`src/rtl/sg_pkg.sv`:
```
// Shared constants and FSM encoding for the segmenter read/write paths.
// Latency: n/a (types and constants only).
// Backpressure: n/a.
package sg_pkg;

  localparam int sg_data_width     = 64;
  localparam int sg_address_width  = 12;
  localparam int sg_len_width      = 6;
  localparam int sg_des_width      = 4;
  localparam int sg_priority_width = 3;

  typedef enum logic [1:0] {
    IDLE  = 2'd0,
    FETCH = 2'd1,
    DRAIN = 2'd2
  } sg_state_e;

endpackage

```
`src/rtl/datard_fifo.sv`:
```
// Synchronous FIFO buffering SRAM read data ahead of the egress port.
// Latency: a pushed word is visible on head_data the cycle after the push.
// Backpressure: push ignored when full (unless popping), pop ignored when empty.
// Ports: clk/rst, push + push_data, pop, head_data (current head), full, empty, count (entries held).
module datard_fifo #(
  parameter int width = 64,
  parameter int depth = 4,
  localparam int ptr_w = $clog2(depth),
  localparam int cnt_w = ptr_w + 1
) (
  input  logic             clk,
  input  logic             rst,
  input  logic             push,
  input  logic [width-1:0] push_data,
  input  logic             pop,
  output logic [width-1:0] head_data,
  output logic             full,
  output logic             empty,
  output logic [cnt_w-1:0] count
);

  logic [width-1:0] mem_q [depth];
  logic [ptr_w-1:0] wr_ptr_q, wr_ptr_d;
  logic [ptr_w-1:0] rd_ptr_q, rd_ptr_d;
  logic [cnt_w-1:0] count_q, count_d;
  logic             do_push;
  logic             do_pop;

  assign full      = (count_q == cnt_w'(depth));
  assign empty     = (count_q == '0);
  assign count     = count_q;
  assign head_data = mem_q[rd_ptr_q];

  // A full FIFO can still take a word when the head leaves in the same cycle.
  assign do_push = push && (!full || pop);
  assign do_pop  = pop && !empty;

  always_comb begin
    wr_ptr_d = wr_ptr_q;
    rd_ptr_d = rd_ptr_q;
    count_d  = count_q;
    if (do_push) wr_ptr_d = wr_ptr_q + ptr_w'(1);
    if (do_pop)  rd_ptr_d = rd_ptr_q + ptr_w'(1);
    case ({do_push, do_pop})
      2'b10:   count_d = count_q + cnt_w'(1);
      2'b01:   count_d = count_q - cnt_w'(1);
      default: count_d = count_q;
    endcase
  end

  always_ff @(posedge clk or posedge rst) begin
    if (rst) begin
      wr_ptr_q <= '0;
      rd_ptr_q <= '0;
      count_q  <= '0;
    end else begin
      wr_ptr_q <= wr_ptr_d;
      rd_ptr_q <= rd_ptr_d;
      count_q  <= count_d;
    end
  end

  // Storage is cleared so the head reads as zero straight out of reset.
  always_ff @(posedge clk or posedge rst) begin
    if (rst) begin
      for (int i = 0; i < depth; i++) mem_q[i] <= '0;
    end else if (do_push) begin
      mem_q[wr_ptr_q] <= push_data;
    end
  end

endmodule

```
`src/rtl/datard.sv`:
```
// Packet read engine: turns a descriptor into per-word SRAM reads and streams the words out with eop.
// Latency: grant at cycle N -> word on data_out at N+2 when the buffer was empty; 1 word/cycle sustained.
// Backpressure: ready_in low holds the head; reads are only requested while buffer credit remains.
// Ports: start/address_in/length_in/priority_in/des_port_in descriptor; request/rd_priority/address_read/
//  grant/data_read arbiter side; data_out/valid_out/eop/des_port/ready_in egress side; busy status.
module datard
  import sg_pkg::*;
#(
  parameter int fifo_depth = 4
) (
  input  logic                         clk,
  input  logic                         rst,
  input  logic                         start,
  input  logic [sg_address_width-1:0]  address_in,
  input  logic [sg_len_width-1:0]      length_in,
  input  logic [sg_priority_width-1:0] priority_in,
  input  logic [sg_des_width-1:0]      des_port_in,
  output logic                         busy,
  output logic                         request,
  output logic [sg_priority_width-1:0] rd_priority,
  output logic [sg_address_width-1:0]  address_read,
  input  logic                         grant,
  input  logic [sg_data_width-1:0]     data_read,
  output logic [sg_data_width-1:0]     data_out,
  output logic                         valid_out,
  output logic                         eop,
  output logic [sg_des_width-1:0]      des_port,
  input  logic                         ready_in
);

  localparam int cnt_w = $clog2(fifo_depth) + 1;
  localparam logic [cnt_w:0] depth_c = (cnt_w + 1)'(fifo_depth);

  sg_state_e                    state_q, state_d;
  logic [sg_address_width-1:0]  addr_q, addr_d;
  logic [sg_len_width-1:0]      len_q, len_d;
  logic [sg_priority_width-1:0] prio_q, prio_d;
  logic [sg_des_width-1:0]      port_q, port_d;
  logic [sg_len_width-1:0]      issued_q, issued_d;
  logic [sg_len_width-1:0]      delivered_q, delivered_d;
  logic                         inflight_q, inflight_d;

  logic                         fifo_full;
  logic                         fifo_empty;
  logic [cnt_w-1:0]             fifo_count;
  logic                         fifo_pop;
  logic [cnt_w:0]               occupancy;
  logic                         credit_ok;

  datard_fifo #(
    .width (sg_data_width),
    .depth (fifo_depth)
  ) u_fifo (
    .clk       (clk),
    .rst       (rst),
    .push      (inflight_q),
    .push_data (data_read),
    .pop       (fifo_pop),
    .head_data (data_out),
    .full      (fifo_full),
    .empty     (fifo_empty),
    .count     (fifo_count)
  );

  assign valid_out    = !fifo_empty;
  assign fifo_pop     = valid_out && ready_in;
  assign eop          = valid_out && (delivered_q == len_q - sg_len_width'(1));
  assign busy         = (state_q != IDLE);
  assign rd_priority  = prio_q;
  assign address_read = addr_q;
  assign des_port     = port_q;

  // The read in flight already owns a buffer slot, so it counts against the credit.
  assign occupancy = {1'b0, fifo_count} + {{cnt_w{1'b0}}, inflight_q};
  assign credit_ok = !fifo_full && (occupancy < depth_c);

  assign inflight_d = request && grant;

  always_comb begin
    state_d     = state_q;
    addr_d      = addr_q;
    len_d       = len_q;
    prio_d      = prio_q;
    port_d      = port_q;
    issued_d    = issued_q;
    delivered_d = delivered_q;
    request     = 1'b0;

    if (fifo_pop) delivered_d = delivered_q + sg_len_width'(1);

    case (state_q)
      IDLE: begin
        if (start && (length_in != '0)) begin
          addr_d      = address_in;
          len_d       = length_in;
          prio_d      = priority_in;
          port_d      = des_port_in;
          issued_d    = '0;
          delivered_d = '0;
          state_d     = FETCH;
        end
      end
      FETCH: begin
        request = (issued_q != len_q) && credit_ok;
        if (request && grant) begin
          addr_d   = addr_q + sg_address_width'(1);
          issued_d = issued_q + sg_len_width'(1);
        end
        if (issued_d == len_q) state_d = DRAIN;
      end
      DRAIN: begin
        // Leave as the last word is popped so busy drops right after it goes out.
        if (delivered_d == len_q) state_d = IDLE;
      end
      default: state_d = IDLE;
    endcase
  end

  always_ff @(posedge clk or posedge rst) begin
    if (rst) begin
      state_q     <= IDLE;
      addr_q      <= '0;
      len_q       <= '0;
      prio_q      <= '0;
      port_q      <= '0;
      issued_q    <= '0;
      delivered_q <= '0;
      inflight_q  <= 1'b0;
    end else begin
      state_q     <= state_d;
      addr_q      <= addr_d;
      len_q       <= len_d;
      prio_q      <= prio_d;
      port_q      <= port_d;
      issued_q    <= issued_d;
      delivered_q <= delivered_d;
      inflight_q  <= inflight_d;
    end
  end

endmodule

```
`config.mk`:
```
export PLATFORM = asap7
export DESIGN_NAME = datard
export DESIGN_NICKNAME = d
export VERILOG_FILES = /design/src/rtl/sg_pkg.sv /design/src/rtl/datard_fifo.sv /design/src/rtl/datard.sv
export SDC_FILE = /design/constraint.sdc
export NUM_CORES = 1
export LEC_CHECK = 0
export BUFFER_PORTS_ARGS = -buffer_cell BUFx3_ASAP7_75t_R
export CAP_MARGIN = 30
export CORE_ASPECT_RATIO = 0.7
export CORE_MARGIN = 1
export CORE_UTILIZATION = 63
export CORNER = WC
export CTS_CLUSTER_DIAMETER = 5
export DETAILED_ROUTE_END_ITERATION = 8
export GPL_TIMING_DRIVEN = 1
export PLACE_DENSITY_LB_ADDON = 0.25
export SLEW_MARGIN = 20
export SYNTH_ARGS = -nofsm -noshare
export SYNTH_HDL_FRONTEND = slang
export SYNTH_HIERARCHICAL = 1
export SYNTH_MINIMUM_KEEP_SIZE = 0
export SYNTH_SLANG_ARGS = --single-unit
```
`constraint.sdc`:
```
# times in ps, capacitances in fF
create_clock -name clk -period 2760 [get_ports clk]
set_clock_uncertainty 20 [all_clocks]
set_input_delay 276 -clock clk [delete_from_list [all_inputs] [get_ports clk]]
set_output_delay 276 -clock clk [all_outputs]
set_load 0.5 [all_outputs]
```
# Word level (Yosys, flattened, before mapping)
# Cells that the tools add are included.
[word_totals] latch_bits=0 ram_bits=0 regBits=303 mem_count=0 elab_cells=88 mem_bits_ro=0
[op_classes] shift=0 bitwise_logic=2 mux=22 reduce_logical=23 n_eq_ne=13 multipliers=0 addsub=9 n_lt_le_gt_ge=4 div_mod_pow=0
[ops] cell="256-bit bitwise mux" n=1
[ops] cell="64-bit 2-to-1 mux" n=3
[ops] cell="64-bit binary-select mux with 2-bit select" n=1
[ops] cell="64-bit demux with 2-bit select" n=1
[ops] cell="6-bit 2-to-1 mux" n=6
[ops] cell="12-bit 2-to-1 mux" n=2
[ops] cell="12-bit one-hot mux with 2 select lines" n=1
[ops] cell="6-bit equality test" n=3
[ops] cell="12-bit by 1-bit adder with 12-bit output (second input constant)" n=1
[ops] cell="6-bit by 1-bit adder with 6-bit output (second input constant)" n=2
[ops] cell="6-bit one-hot mux with 2 select lines" n=1
[ops] cell="1-bit logical AND" n=10
[ops] cell="2-bit != test (second input constant)" n=4
[ops] cell="3-bit >= comparator (second input constant)" n=2
[ops] cell="2-bit 2-to-1 mux" n=3
[ops] cell="6-bit != test" n=1
[ops] cell="2-bit NOT with 3-bit output" n=2
[ops] cell="2-bit one-hot mux with 3 select lines" n=1
[ops] cell="3-bit one-hot mux with 2 select lines" n=1
[ops] cell="3-bit AND reduction" n=2
[ops] cell="2-bit nonzero test" n=3
[ops] cell="6-bit nonzero test" n=1
[ops] cell="6-bit by 1-bit subtractor with 6-bit output (second input constant)" n=1
[ops] cell="2-bit by 1-bit adder with 2-bit output (second input constant)" n=2
[ops] cell="other kinds (14)" n=18

# Logic depth before layout (Yosys ltp)
# Gate-level depths: netlist (run 1).
[logic_depth] ltp_word=10 depth_mapped=11 depth_no_buf=8

# Hierarchy
# The synthesis (run 1) kept the hierarchy.
[modules_own_cells] mod="datard_fifo" seq_area_each_um2=99.698 cells_each=1525 area_per_inst_um2=206.438 instances=1
[modules_own_cells] mod="datard" seq_area_each_um2=15.163 cells_each=300 area_per_inst_um2=39.526 instances=1

# Least setup slack after synthesis (run 1)
# OpenSTA, ideal clock, no wires.
[synth_path] path_kind="register -> output" startpoint="register len_q[1]" endpoint="output port eop" path_slack_ps=2118.0 path_stages_with_launch=8 n_path_buf=1 arrival_time_ps=346.0 path_cell_list="DFFASRHQNx1 > BUFx2 > AND3x1 > AND2x2 > AND3x1 > AO21x1 > AO22x1 > AND4x1"
[synth_via] elab_chain_cells=3
[synth_rtl] element="from (decl)" line="datard.sv:36" text="logic [sg_len_width-1:0] len_q, len_d;"
[synth_rtl] element="from (signal assigned)" line="datard.sv:132" text="len_q <= len_d;"
[synth_rtl] element="6-bit by 1-bit subtractor with 6-bit output" line="datard.sv:67" text="assign eop = valid_out && (delivered_q == len_q - sg_len_width'(1));"
[synth_rtl] element="6-bit equality test" line="datard.sv:67"
[synth_rtl] element="1-bit logical AND" line="datard.sv:67"
[synth_rtl] element="to (decl)" line="datard.sv:26" text="output logic eop,"
# No other way between the ends.

# Final worst setup path (run 1)
[layout_path] startpoint="register u_fifo.rd_ptr_q[0]" endpoint="output port data_out[57]"
[layout_via] elab_chain_cells=4
[layout_rtl] element="from (decl)" line="datard_fifo.sv:24" text="logic [ptr_w-1:0] rd_ptr_q, rd_ptr_d;"
[layout_rtl] element="from (signal assigned)" line="datard_fifo.sv:58" text="rd_ptr_q <= rd_ptr_d;"
[layout_rtl] element="2-bit NOT with 3-bit output (implied by the code)" line="datard_fifo.sv:32" text="assign head_data = mem_q[rd_ptr_q];"
[layout_rtl] element="64-bit binary-select mux with 2-bit select" line="datard_fifo.sv:32"
[layout_rtl] element="64-bit 2-to-1 mux (implied by the code) (2 in a row)" line="datard_fifo.sv:32"
[layout_rtl] element="to (decl)" line="datard.sv:24" text="output logic [sg_data_width-1:0] data_out,"
# No other way between the ends. The select of a mux whose other input is x is not followed.

==> results.md, run 1 <==
* Wl on M2 at 1.771 mm
* Largest area contributor in the netlist: DFFASRHQNx1
* Worst reg2reg path startpoint: u_fifo/count[0]$_DFFE_PP0P_
* Die Area at 474.7 µm²
* M3 WL post-DR at 2.519 mm
* Area Growth Syn to Fin at 16.01%
* Register area share after synthesis at 46.70%
* Clock power share at 58.7%
* Max FO, Critical Path at 78
* Die width at 25.62 µm
* Worst slew pin tran at 340.8 ps
* Port Buffers at 180
* Main synth FF type: DFFASRHQNx1
* Worst Setup End Kind: primary output
* Ys Warns at 33
* Post-synth top area share at 46.70%
* Slew Viols, Final at 43
* Largest net degree at the start of global routing at 103
* Initial Util at 64.49%
* Synth Instances at around 1800
* Hold depth at 1
* Failing checks: max-slew violations
* Clk Latency, worst-skew pair at between 100 and 150 ps
* DP Wirelength at 3.278 mm
* Top cell types by occurrence after synthesis: DFFASRHQNx1 (303), INVx1 (300), AO21x1 (290)
* Total power at 213.6 µW
* ANT cells at 0
* DR WL M4 at 850 µm
* Hold Fails Final Rpt at 0
* Worst r2r dst: u_fifo/mem_q[117]$_DFFE_PP0P_
* Hold_buf cts at 0
* Clk root buf: BUFx8
* Die Y at 18.53 µm
* Top achievable clock speed at about 1 GHz
* Final setup TNS at 0 ps
* # DRC at 0
* Rows at 60
* DR vias at between 15000 and 20000
* M4 global-route usage at 3.020%
* Hold Crit Start: address_read[9]$_DFFE_PP0P_
* Sink Count at 303
* Hold Crit Endpoint: address_read[9]$_DFFE_PP0P_
* Peak supply drop at 0.4493 mV
* P_leak at 3.575 µW
* Pre-Repair DR Iteration Count at 5
* Final worst path period share at 35.98%
* First-pass GRT wire length at 8.372 mm
* Share of layout cells above drive strength 1 at slightly above 30%
* Sw Share at 26.79%
* WL final at 5.345 mm
* Total CTS buffers at 37
* Synth unique cells at 37
* Cell Area, Synth at 246.0 µm²
* DR vias/cell at ~7.7
* Routed WL per cell at 2.242 µm
* Max Root-Sink Buffers at 3
* R2R cell count at 9
* Global-route M2 utilization at 34.14%
* Total gr overflow at 0
* Reg clk slew, reported paths at 18 ps
* FF-to-FF setup slack at 1769 ps
* Routability cong. at 0.5574
* Core area at 381.4 µm²
* Switching Power at about 57 µW
* Run status: finished with violations
* Sequential power share at between 30% and 40%
* RSZ-0062 raised after global routing: false
* GR Util M3 at 26.08%
* Starting DRT DRC Count at 554
* Final nets at around 2300
* Crit path time final at 993.1 ps
* WS Path Type: flip-flop to primary output
* Busiest layer in global routing: M2
* # IOs at 181
* Yosys reg bits at 303
* Req. time, crit path at 2464 ps
* Synth Area per Inst at 0.1348 µm²
* TritonCTS clock tree: done
* CTS HTree Levels at 2
* PostCTS Resize Cnt at 0
* Dominant cells by area after synthesis: DFFASRHQNx1 (47%), OA21x2 (12%), AO21x1 (10%)
* Internal power at 152.8 µW
* Top-count cell post-synth: DFFASRHQNx1
* Antenna Violating Nets Remaining at 0
* Slew headroom at -6.504%
* Pwr per Cell Area at 748.5 nW/µm²
* Final setup viols at 0
* Postcts setup bufs at 0
* Critical Path AT at roughly 700 ps
* GRT Util Overall at 13.41%
* Synth async-reset ratio at 100.0%
* Max cap viols at 0
* Worst hold path class: flip-flop to flip-flop
* Vias in the first global route at 16290
* Crit path launch type: flip-flop
* Logic pwr share at 7.4%
==> cell families (layout without fill, tap and decap cells) <==
group	count (synthesis)	after routing	synth area share, %
buffers and inverters	448	586	11.11
DFF	303	303	46.70
xor gates and xnor gates	23	23	1.506
and+or+nand+nor	376	376	13.71
other	2	303	0.03557
AOI/OAI and AO/OA	673	673	26.94
==> metrics by stage <==
step	hold WS (ps)	instance area (µm²)	util, %	worst slack [ps]	std cells
floorplan	68.47	259.1	-	1185	2126
global placement	72.88	266.8	69.94	1793	2305
detailed placement	74.73	267.0	70.00	1787	2307
CTS	74.75	282.1	73.97	1786	2372
global route	75.96	285.3	74.81	1744	2384
finish	76.04	285.3	74.81	1767	2384
==> registers in the layout, summed over array words and instances (netlist names) <==
name / flops
u_fifo/mem_q: 256
address_read: 12
delivered_q: 6
issued_q: 6
len_q: 6
des_port: 4
rd_priority: 3
u_fifo/count: 3
state_q: 2
u_fifo/rd_ptr_q: 2
u_fifo/wr_ptr_q: 2
inflight_q: 1
==> routing by layer <==
layer | vias up | share of wire, %
M3 | 1707 | 47
M4 | 180 | 16
M2 | 9851 | 33
M6 | 0 | 0
M5 | 2 | 3.8
M7 | - | 0
M1 | 6560 | -
==> worst max path at each step <==
stage	slack, ps	end	from	depth (start not counted)
floorplan	1185	u_fifo/count[0]$_DFFE_PP0P_	rst	1
global placement	1793	u_fifo/mem_q[27]$_DFFE_PP0P_	ready_in	8
detailed placement	1787	u_fifo/mem_q[70]$_DFFE_PP0P_	ready_in	8
CTS	1786	data_out[3]	u_fifo/rd_ptr_q[0]$_DFFE_PP0P_	6
global route	1744	u_fifo/mem_q[121]$_DFFE_PP0P_	u_fifo/count[0]$_DFFE_PP0P_	9
finish	1767	data_out[57]	u_fifo/rd_ptr_q[0]$_DFFE_PP0P_	8
==> critical path, stage by stage (launching register included) <==
cell	delay, ps
DFFASRHQNx1	85
BUFx6f	60
BUFx16f	58
BUFx16f	45
BUFx5	100
NAND2x1	28
OA211x2	61
AO21x1	37
BUFx3	28
==> cells in the final DEF, fill, tap and decap left out, drive strengths merged, types with 3 or more instances in the layout <==
| cell | instances |
|---|---|
| OA21 | 282 |
| OAI21 | 16 |
| XOR2 | 7 |
| DFFASRHQN | 303 |
| AND2 | 10 |
| XNOR2 | 16 |
| NOR2 | 74 |
| AO21 | 290 |
| TIEHI | 303 |
| AND4 | 5 |
| OA211 | 70 |
| AOI22 | 6 |
| INV | 319 |
| AO32 | 3 |
| AND3 | 24 |
| OR2 | 16 |
| OR3 | 145 |
| OR4 | 11 |
| BUF | 263 |
| AND5 | 3 |
| OR5 | 5 |
| CKINVDC | 4 |
| NAND2 | 80 |
==> power by group through the flow <==
stage / registers, µW / logic [µW] / clock network, µW
after floorplan: 74.0 / 10.7 / 0
after global placement: 73.5 / 15.0 / 0
after detailed placement: 73.6 / 15.1 / 0
after CTS: 72.4 / 15.2 / 125
after global routing: 72.5 / 16.6 / 129
final: 72.4 / 15.8 / 125
==> final cells by class <==
class	count	area [µm²]
fillers	1912	96.07
tie cells	303	13.25
multi-input cells	1072	103.7
inverters	305	13.60
well taps	120	3.499
flip-flops and latches	303	114.9
clock inverters	18	2.610
clock buffers	47	12.54
repair buffers	216	21.30
(Power assumes the default switching activity.)
==> inputs of run 2 (changes only) <==
--- a/config.mk
+++ b/config.mk
@@ -5,11 +5,12 @@
 export SDC_FILE = /design/constraint.sdc
 export NUM_CORES = 1
 export LEC_CHECK = 0
+export ABC_AREA = 1
 export BUFFER_PORTS_ARGS = -buffer_cell BUFx3_ASAP7_75t_R
 export CAP_MARGIN = 30
 export CORE_ASPECT_RATIO = 0.7
 export CORE_MARGIN = 1
-export CORE_UTILIZATION = 63
+export CORE_UTILIZATION = 60
 export CORNER = WC
 export CTS_CLUSTER_DIAMETER = 5
 export DETAILED_ROUTE_END_ITERATION = 8
==> constraint.sdc (replaced) <==
# times in ps, capacitances in fF
create_clock -name clk -period 1010 [get_ports clk]
set_clock_uncertainty 20 [all_clocks]
set_input_delay 101 -clock clk [delete_from_list [all_inputs] [get_ports clk]]
set_output_delay 101 -clock clk [all_outputs]
set_load 0.5 [all_outputs]
==> results.md, run 2 <==
* Top cell types by occurrence after synthesis: AO21x1 (494), DFFASRHQNx1 (303), NOR2x1 (298) (was DFFASRHQNx1 (303), INVx1 (300), AO21x1 (290))
* Max FO, Critical Path at 31 (was 78)
* # IOs at 181 (unchanged)
* Max cap viols at 0 (unchanged)
* Reg clk slew, reported paths at 18 ps (about the same)
* Share of layout cells above drive strength 1 at 22.74% (was 30.70%)
* Crit path launch type: flip-flop (unchanged)
* Core area at 378.8 µm² (was 381.4 µm²)
* RSZ-0062 raised after global routing: false (unchanged)
* Internal power at 1153 µW (was 152.8 µW)
* Clk root buf: BUFx8 (unchanged)
* Die width at 25.44 µm (was 25.62 µm)
* P_leak at 2.486 µW (was 3.575 µW)
* Sw Share at 34.53% (was 26.79%)
* DR vias/cell at 7.188 (was 7.676)
* Port Buffers at 180 (unchanged)
* Die Area at 468.3 µm² (was 474.7 µm²)
* Run status: complete, no violations (was finished with violations)
* Final setup TNS at 0 ps (unchanged)
* WL final at 4.597 mm (was 5.345 mm)
* WS Path Type: flip-flop to primary output (unchanged)
* Largest Register: u_fifo/mem_q (unchanged)
* Ys Warns at 33 (unchanged)
* Final setup viols at 0 (unchanged)
* Worst hold path class: input port to flip-flop (was flip-flop to flip-flop)
* Yosys reg bits at 303 (unchanged)
* Dominant cells by area after synthesis: DFFASRHQNx1 (50%), AO21x1 (19%), NOR2x1 (11%) (was DFFASRHQNx1 (47%), OA21x2 (12%), AO21x1 (10%))
* Synth async-reset ratio at 100.0% (unchanged)
* Largest area contributor in the netlist: DFFASRHQNx1 (unchanged)
* Starting DRT DRC Count at 341 (was 554)
* Rows at 60 (unchanged)
* CTS HTree Levels at 2 (unchanged)
* Final worst path period share at between 70 and 80%
* Cell Area, Synth at 230.8 µm² (was 246.0 µm²)
* Max reg flops at 256 (unchanged)
* Synth Instances at 1539 (was 1825)
* Commonest non-fill, non-tap cell in the layout: AO21x1
* Synth Area per Inst at 0.1500 µm² (was 0.1348 µm²)
* Placed cell areas at 251.1 µm² (was 267.0 µm²)
* Clk Latency, worst-skew pair at 126 ps (about the same)
* Post-synth top area share at 49.77% (was 46.70%)
* Pwr per Cell Area at 6424 nW/µm² (was 748.5 nW/µm²)
* Sink Count at 303 (unchanged)
* Largest net degree at the start of global routing at 104 (was 103)
* Most frequent cells in the layout: AO21x1 (494), DFFASRHQNx1 (303), TIEHIx1 (303) (was DFFASRHQNx1 (303), TIEHIx1 (303), INVx1 (297))
* Logic pwr share at 47.1% (was 7.4%)
* Total CTS buffers at 35 (was 37)
* # DRC at 0 (unchanged)
* Top achievable clock speed at 1.360 GHz
* Die Y at 18.41 µm (was 18.53 µm)
* Vias in the first global route at 14520 (was 16290)
* Worst slew pin tran at 237.4 ps (was 340.8 ps)
* Total gr overflow at 0 (unchanged)
* Hold Fails Final Rpt at 0 (unchanged)
* Finished Cell Area at 274.7 µm² (was 285.3 µm²)
* Max Root-Sink Buffers at 3 (unchanged)
* Postcts setup bufs at 0 (unchanged)
* First-pass GRT wire length at 7.296 mm (was 8.372 mm)
* Wl on M2 at 1.711 mm (was 1.771 mm)
* Antenna Violating Nets Remaining at 0 (unchanged)
* Crit path time final at 735.2 ps
* Synth unique cells at 34 (was 37)
* TritonCTS clock tree: done (unchanged)
* Sequential power share at 34.4% (was 33.9%)
* DR vias at 15810 (was 18300)
* Hold_buf cts at 81 (was 0)
* Main synth FF type: DFFASRHQNx1 (unchanged)
* Register area share after synthesis at 49.77% (was 46.70%)
* PostCTS Resize Cnt at 0 (unchanged)
* Routed WL per cell at 2.090 µm (was 2.242 µm)
* DP Wirelength at 2.846 mm (was 3.278 mm)
* Clock power share at 18.5% (was 58.7%)
* Total power at 1765 µW (was 213.6 µW)
* Place WS at 301.7 ps (was 1787 ps)
* Critical Path AT at 614 ps (was 697 ps)
* Worst Setup End Kind: primary output (unchanged)
* Routability cong. at 0.5755 (was 0.5574)
* ANT cells at 0 (unchanged)
* Setup WS post-layout at 274.8 ps (was 1767 ps)
* GRT Util Overall at 11.65% (was 13.41%)
* M3 WL post-DR at 2.205 mm (was 2.519 mm)
* DR WL M4 at 501 µm (was 850 µm)
* Slew headroom at 25.80% (was -6.504%)
* Final nets at 2150 (was 2332)
* Pre-Repair DR Iteration Count at 4 (was 5)
* Req. time, crit path at 889 ps (was 2464 ps)
* Slew Viols, Final at 0 (was 43)
* Top-count cell post-synth: AO21x1 (was DFFASRHQNx1)
* Area Growth Syn to Fin at 19.02% (was 16.01%)
* Switching Power at 609.2 µW (was 57.21 µW)
* Initial Util at 60.93% (was 64.49%)
* Peak supply drop at 2.768 mV (was 0.4493 mV)
[run 2: changes by cell type in the layout (fill, tap and decap cells not counted), moves of 13 or more]
cell / delta
AO21x1: +204
AO21x2: +55
BUFx2: +76
INVx1: -246
NAND2x1: +15
NOR2x1: +224
OA211x2: -70
OA21x2: -275
OR2x2: -13
OR3x1: -143
XOR2x2: +17
[run 2: metal layers]
| layer | track usage, % | part of all wire [%] |
|---|---|---|
| M7 | 0 | 0 |
| M6 | 0 | 0 |
| M5 | 2.937 | 3.9 |
| M4 | 2.791 | 11 |
| M3 | 22.89 | 48 |
| M2 | 29.13 | 37 |
[run 2: path summary, 6_finish.rpt]
kind,from,end,slack [ps],depth (start not counted)
min reg2reg,address_read[3]$_DFFE_PP0P_,address_read[3]$_DFFE_PP0P_,64,1
max reg2reg,u_fifo/count[2]$_DFFE_PP0P_,u_fifo/mem_q[56]$_DFFE_PP0P_,293,9
max in group asynchronous,rst,u_fifo/mem_q[138]$_DFFE_PP0P_,668,7
min,address_in[4],address_read[4]$_DFFE_PP0P_,9,3
max,u_fifo/rd_ptr_q[1]$_DFFE_PP0P_,data_out[29],275,7
min in group asynchronous,rst,u_fifo/mem_q[31]$_DFFE_PP0P_,14,4
[run 2: cell type report]
class,instances,area (µm²)
multi-input cells,1064,99.04
inverters,59,2.829
clock buffers,38,11.08
tie cells,303,13.25
flip-flops and latches,303,114.9
repair buffers,290,26.26
clock inverters,23,3.849
fillers,1882,104.1
well taps,120,3.499
[run 2: power groups by stage]
| stage | registers [µW] | logic, µW | clock network [µW] |
|---|---|---|---|
| after floorplan | 593 | 682 | 0 |
| after global placement | 606 | 804 | 0 |
| after detailed placement | 609 | 814 | 0 |
| after CTS | 606 | 822 | 327 |
| after global routing | 615 | 871 | 337 |
| final | 608 | 831 | 326 |
[run 2: worst max-delay path, stage by stage, from the launching register on]
cell and delay (ps):
DFFASRHQNx1 107, BUFx2 88, BUFx5 88, BUFx16f 54, AO21x1 38, AO21x1 41
NAND2x1 27, BUFx3 29
[run 2: logic make-up after synthesis]
group | count (synthesis) | share of synthesized area (%)
AO/OA/AOI/OAI | 587 | 23.15
other | 2 | 0.03791
AND/OR/NAND/NOR | 445 | 17.51
buffers and inverters | 170 | 7.278
flip-flops | 303 | 49.77
XOR/XNOR | 32 | 2.255
[run 2: per-stage QoR]
| stage | instances | utilization [%] | hold WS, ps |
|---|---|---|---|
| finish | 2200 | 72.51 | 8.912 |
| global route | 2200 | 72.51 | 3.139 |
| CTS | 2190 | 71.80 | 0.5113 |
| detailed placement | 2048 | 66.30 | 64.38 |
| global placement | 2048 | 66.30 | 63.88 |
| floorplan | 1840 | - | 60.02 |
==> inputs of run 3 (changes only) <==
--- a/config.mk
+++ b/config.mk
@@ -5,7 +5,7 @@
 export SDC_FILE = /design/constraint.sdc
 export NUM_CORES = 1
 export LEC_CHECK = 0
-export ABC_AREA = 1
+export ABC_AREA = 0
 export BUFFER_PORTS_ARGS = -buffer_cell BUFx3_ASAP7_75t_R
 export CAP_MARGIN = 30
 export CORE_ASPECT_RATIO = 0.7
==> constraint.sdc (replaced) <==
# times in ps, capacitances in fF
create_clock -name clk -period 700 [get_ports clk]
set_clock_uncertainty 20 [all_clocks]
set_input_delay 70 -clock clk [delete_from_list [all_inputs] [get_ports clk]]
set_output_delay 70 -clock clk [all_outputs]
set_load 0.5 [all_outputs]
==> results.md, run 3 (synthesis results as in run 1) <==
* Run status: complete, no violations (unchanged)
* Vias in the first global route at 17140 (was 14520)
* Finished Cell Area at 295.5 µm² (was 274.7 µm²)
* Crit-path most repeated cell: AO21x1 (unchanged)
* Largest Register: u_fifo/mem_q (unchanged)
* Die Area at 496.2 µm² (was 468.3 µm²)
* RSZ-0062 raised after global routing: false (unchanged)
* Port Buffers at 180 (unchanged)
* Final nets at 2501 (was 2150)
* Crit path cell chain: BUFx6f > NOR2x1 > AO21x1 > AO21x1 > BUFx3 (was BUFx2 > BUFx5 > BUFx16f > AO21x1 > AO21x1 > NAND2x1 > BUFx3)
* Max reg flops at 256 (unchanged)
* Total CTS buffers at 37 (was 35)
* Most frequent cells in the layout: DFFASRHQNx1 (303), TIEHIx1 (303), INVx1 (297) (was AO21x1 (494), DFFASRHQNx1 (303), TIEHIx1 (303))
* CTS HTree Levels at 2 (unchanged)
* Critical Path AT at 580 ps (was 614 ps)
* PostCTS Resize Cnt at 0 (unchanged)
* Final worst path period share at 95.71%
* Sink Count at 303 (unchanged)
* P_leak at 3.639 µW (was 2.486 µW)
* Multi-input gate area at 103.7 µm² (was 99.04 µm²)
* Routability cong. at 0.5604 (was 0.5755)
* Share of layout cells above drive strength 1 at 35.51% (was 22.74%)
* Initial Util at 60.87% (was 60.93%)
* Largest net degree at the start of global routing at 83 (was 104)
* WL final at 5.658 mm (was 4.597 mm)
* R2R cell count at 8 (was 9)
* Max Root-Sink Buffers at 3 (unchanged)
* Die width at 26.20 µm (was 25.44 µm)
* Top achievable clock speed at 1.493 GHz
* Max FO, Critical Path at 82 (was 31)
* Rows at 62 (was 60)
* Max incr delay on CP at 132 ps (was 107 ps)
* First-pass GRT wire length at 8.842 mm (was 7.296 mm)
* Antenna Violating Nets Remaining at 0 (unchanged)
* Hold Fails Final Rpt at 0 (unchanged)
* Crit path time final at 669.9 ps
* FF-to-FF setup slack at 37 ps (was 293 ps)
* ANT cells at 0 (unchanged)
* Routed WL per cell at 2.213 µm (was 2.090 µm)
* Placed cell areas at 268.4 µm² (was 251.1 µm²)
* # DRC at 0 (unchanged)
* Clk root buf: BUFx8 (unchanged)
* DR vias/cell at 7.510 (was 7.188)
* CP Capture Point: data_out[35] (was data_out[29])
* Fillers at 1955 (was 1882)
* TritonCTS clock tree: done (unchanged)
* Max cap viols at 0 (unchanged)
* DP Wirelength at 3.270 mm (was 2.846 mm)
* WHS at 0.1329 ps (was 8.912 ps)
* Final Core Density at 73.13% (was 72.51%)
* # IOs at 181 (unchanged)
* Postcts setup bufs at 0 (unchanged)
* Req. time, crit path at 610 ps (was 889 ps)
* Die Y at 18.94 µm (was 18.41 µm)
* Slew Viols, Final at 0 (unchanged)
* Worst hold path class: input port to asynchronous set/reset pin (was input port to flip-flop)
* GRT Util Overall at 13.53% (was 11.65%)
* Worst slew pin tran at 286.1 ps (was 237.4 ps)
* Clk Latency, worst-skew pair at 127 ps (was 126 ps)
* Crit path launch type: flip-flop (unchanged)
* Peak supply drop at 1.895 mV (was 2.768 mV)
* Final setup viols at 0 (unchanged)
* Reg clk slew, reported paths at 17 ps (was 18 ps)
* Core area at 404.1 µm² (was 378.8 µm²)
* Starting DRT DRC Count at 507 (was 341)
* WS Path Type: flip-flop to primary output (unchanged)
* Worst r2r dst: u_fifo/mem_q[15]$_DFFE_PP0P_ (was u_fifo/mem_q[56]$_DFFE_PP0P_)
* DR vias at 19200 (was 15810)
* FF+latch area at 114.9 µm² (unchanged)
* Hold_buf cts at 162 (was 81)
* Worst reg2reg path startpoint: u_fifo/count[2]$_DFFE_PP0P_ (unchanged)
* Crit path max-delay cell type: DFFASRHQNx1 (unchanged)
* Pre-Repair DR Iteration Count at 5 (was 4)
* Pwr per Cell Area at 2835 nW/µm² (was 6424 nW/µm²)
* Slew headroom at 10.60% (was 25.80%)
* Area Growth Syn to Fin at 20.13% (was 19.02%)
* CP startpoint: u_fifo/rd_ptr_q[0]$_DFFE_PP0P_ (was u_fifo/rd_ptr_q[1]$_DFFE_PP0P_)
* Total gr overflow at 0 (unchanged)
* Final setup TNS at 0 ps (unchanged)
* Worst Setup End Kind: primary output (unchanged)
==> run 3: cell count changes in the layout (fill, tap and decap cells not counted), sizes merged, moves of 99 or more <==
| cell | delta |
|---|---|
| AO21 | -259 |
| OA21 | +275 |
| INV | +250 |
| OR3 | +143 |
| BUF | +99 |
| NOR2 | -227 |
==> run 3: how the worst min path moves through the flow <==
stage	to	slack [ps]	cells past startpoint
2_1_floorplan	address_read[3]$_DFFE_PP0P_	60	2
3_3_place_gp	address_read[9]$_DFFE_PP0P_	72	1
3_5_place_dp	address_read[9]$_DFFE_PP0P_	73	1
4_1_cts	address_read[9]$_DFFE_PP0P_	0.03	5
5_1_grt	u_fifo/mem_q[172]$_DFFE_PP0P_	0.9	4
6_report	u_fifo/mem_q[172]$_DFFE_PP0P_	0.1	4
==> run 3: report_power, final <==
part / internal [µW] / total (µW) / switching [µW] / leakage (µW)
registers: 278 / 283 / 4.99 / 0.660
logic: 29.1 / 66.6 / 34.8 / 2.68
clock network: 294 / 488 / 193 / 0.295
==> run 3: cell type report <==
class	instances	share of cell area (%)
flip-flops and latches	303	38.87
clock buffers	42	4.026
multi-input cells	1072	35.09
repair buffers	385	10.68
tie cells	303	4.485
clock inverters	23	0.9819
well taps	124	1.224
inverters	305	4.638
==> run 3: metal layers <==
layer / global-route usage (%) / wire, µm / part of all wire [%]
M3: 27.32 / 2793 / 49
M2: 33.41 / 1855 / 33
M6: 0 / 0 / 0
M7: 0 / 0 / 0
M4: 3.186 / 847 / 15
M5: 2.757 / 161 / 2.8
==> run 3: metrics by stage <==
stage	setup slack, ps	std cells	power, µW
final	30.05	2557	837.7
after global routing	27.26	2557	855.9
after CTS	51.44	2550	835.6
after detailed placement	67.95	2323	340.5
after global placement	85.31	2323	339.9
after floorplan	122.5	2126	322.9
==> run 3: worst max-delay path: cells and delay by family, from the launching register on <==
kind	cells	cell delay [ps]
compound gates	2	81
buf+inv	2	118
flops	1	132
simple gates	1	53
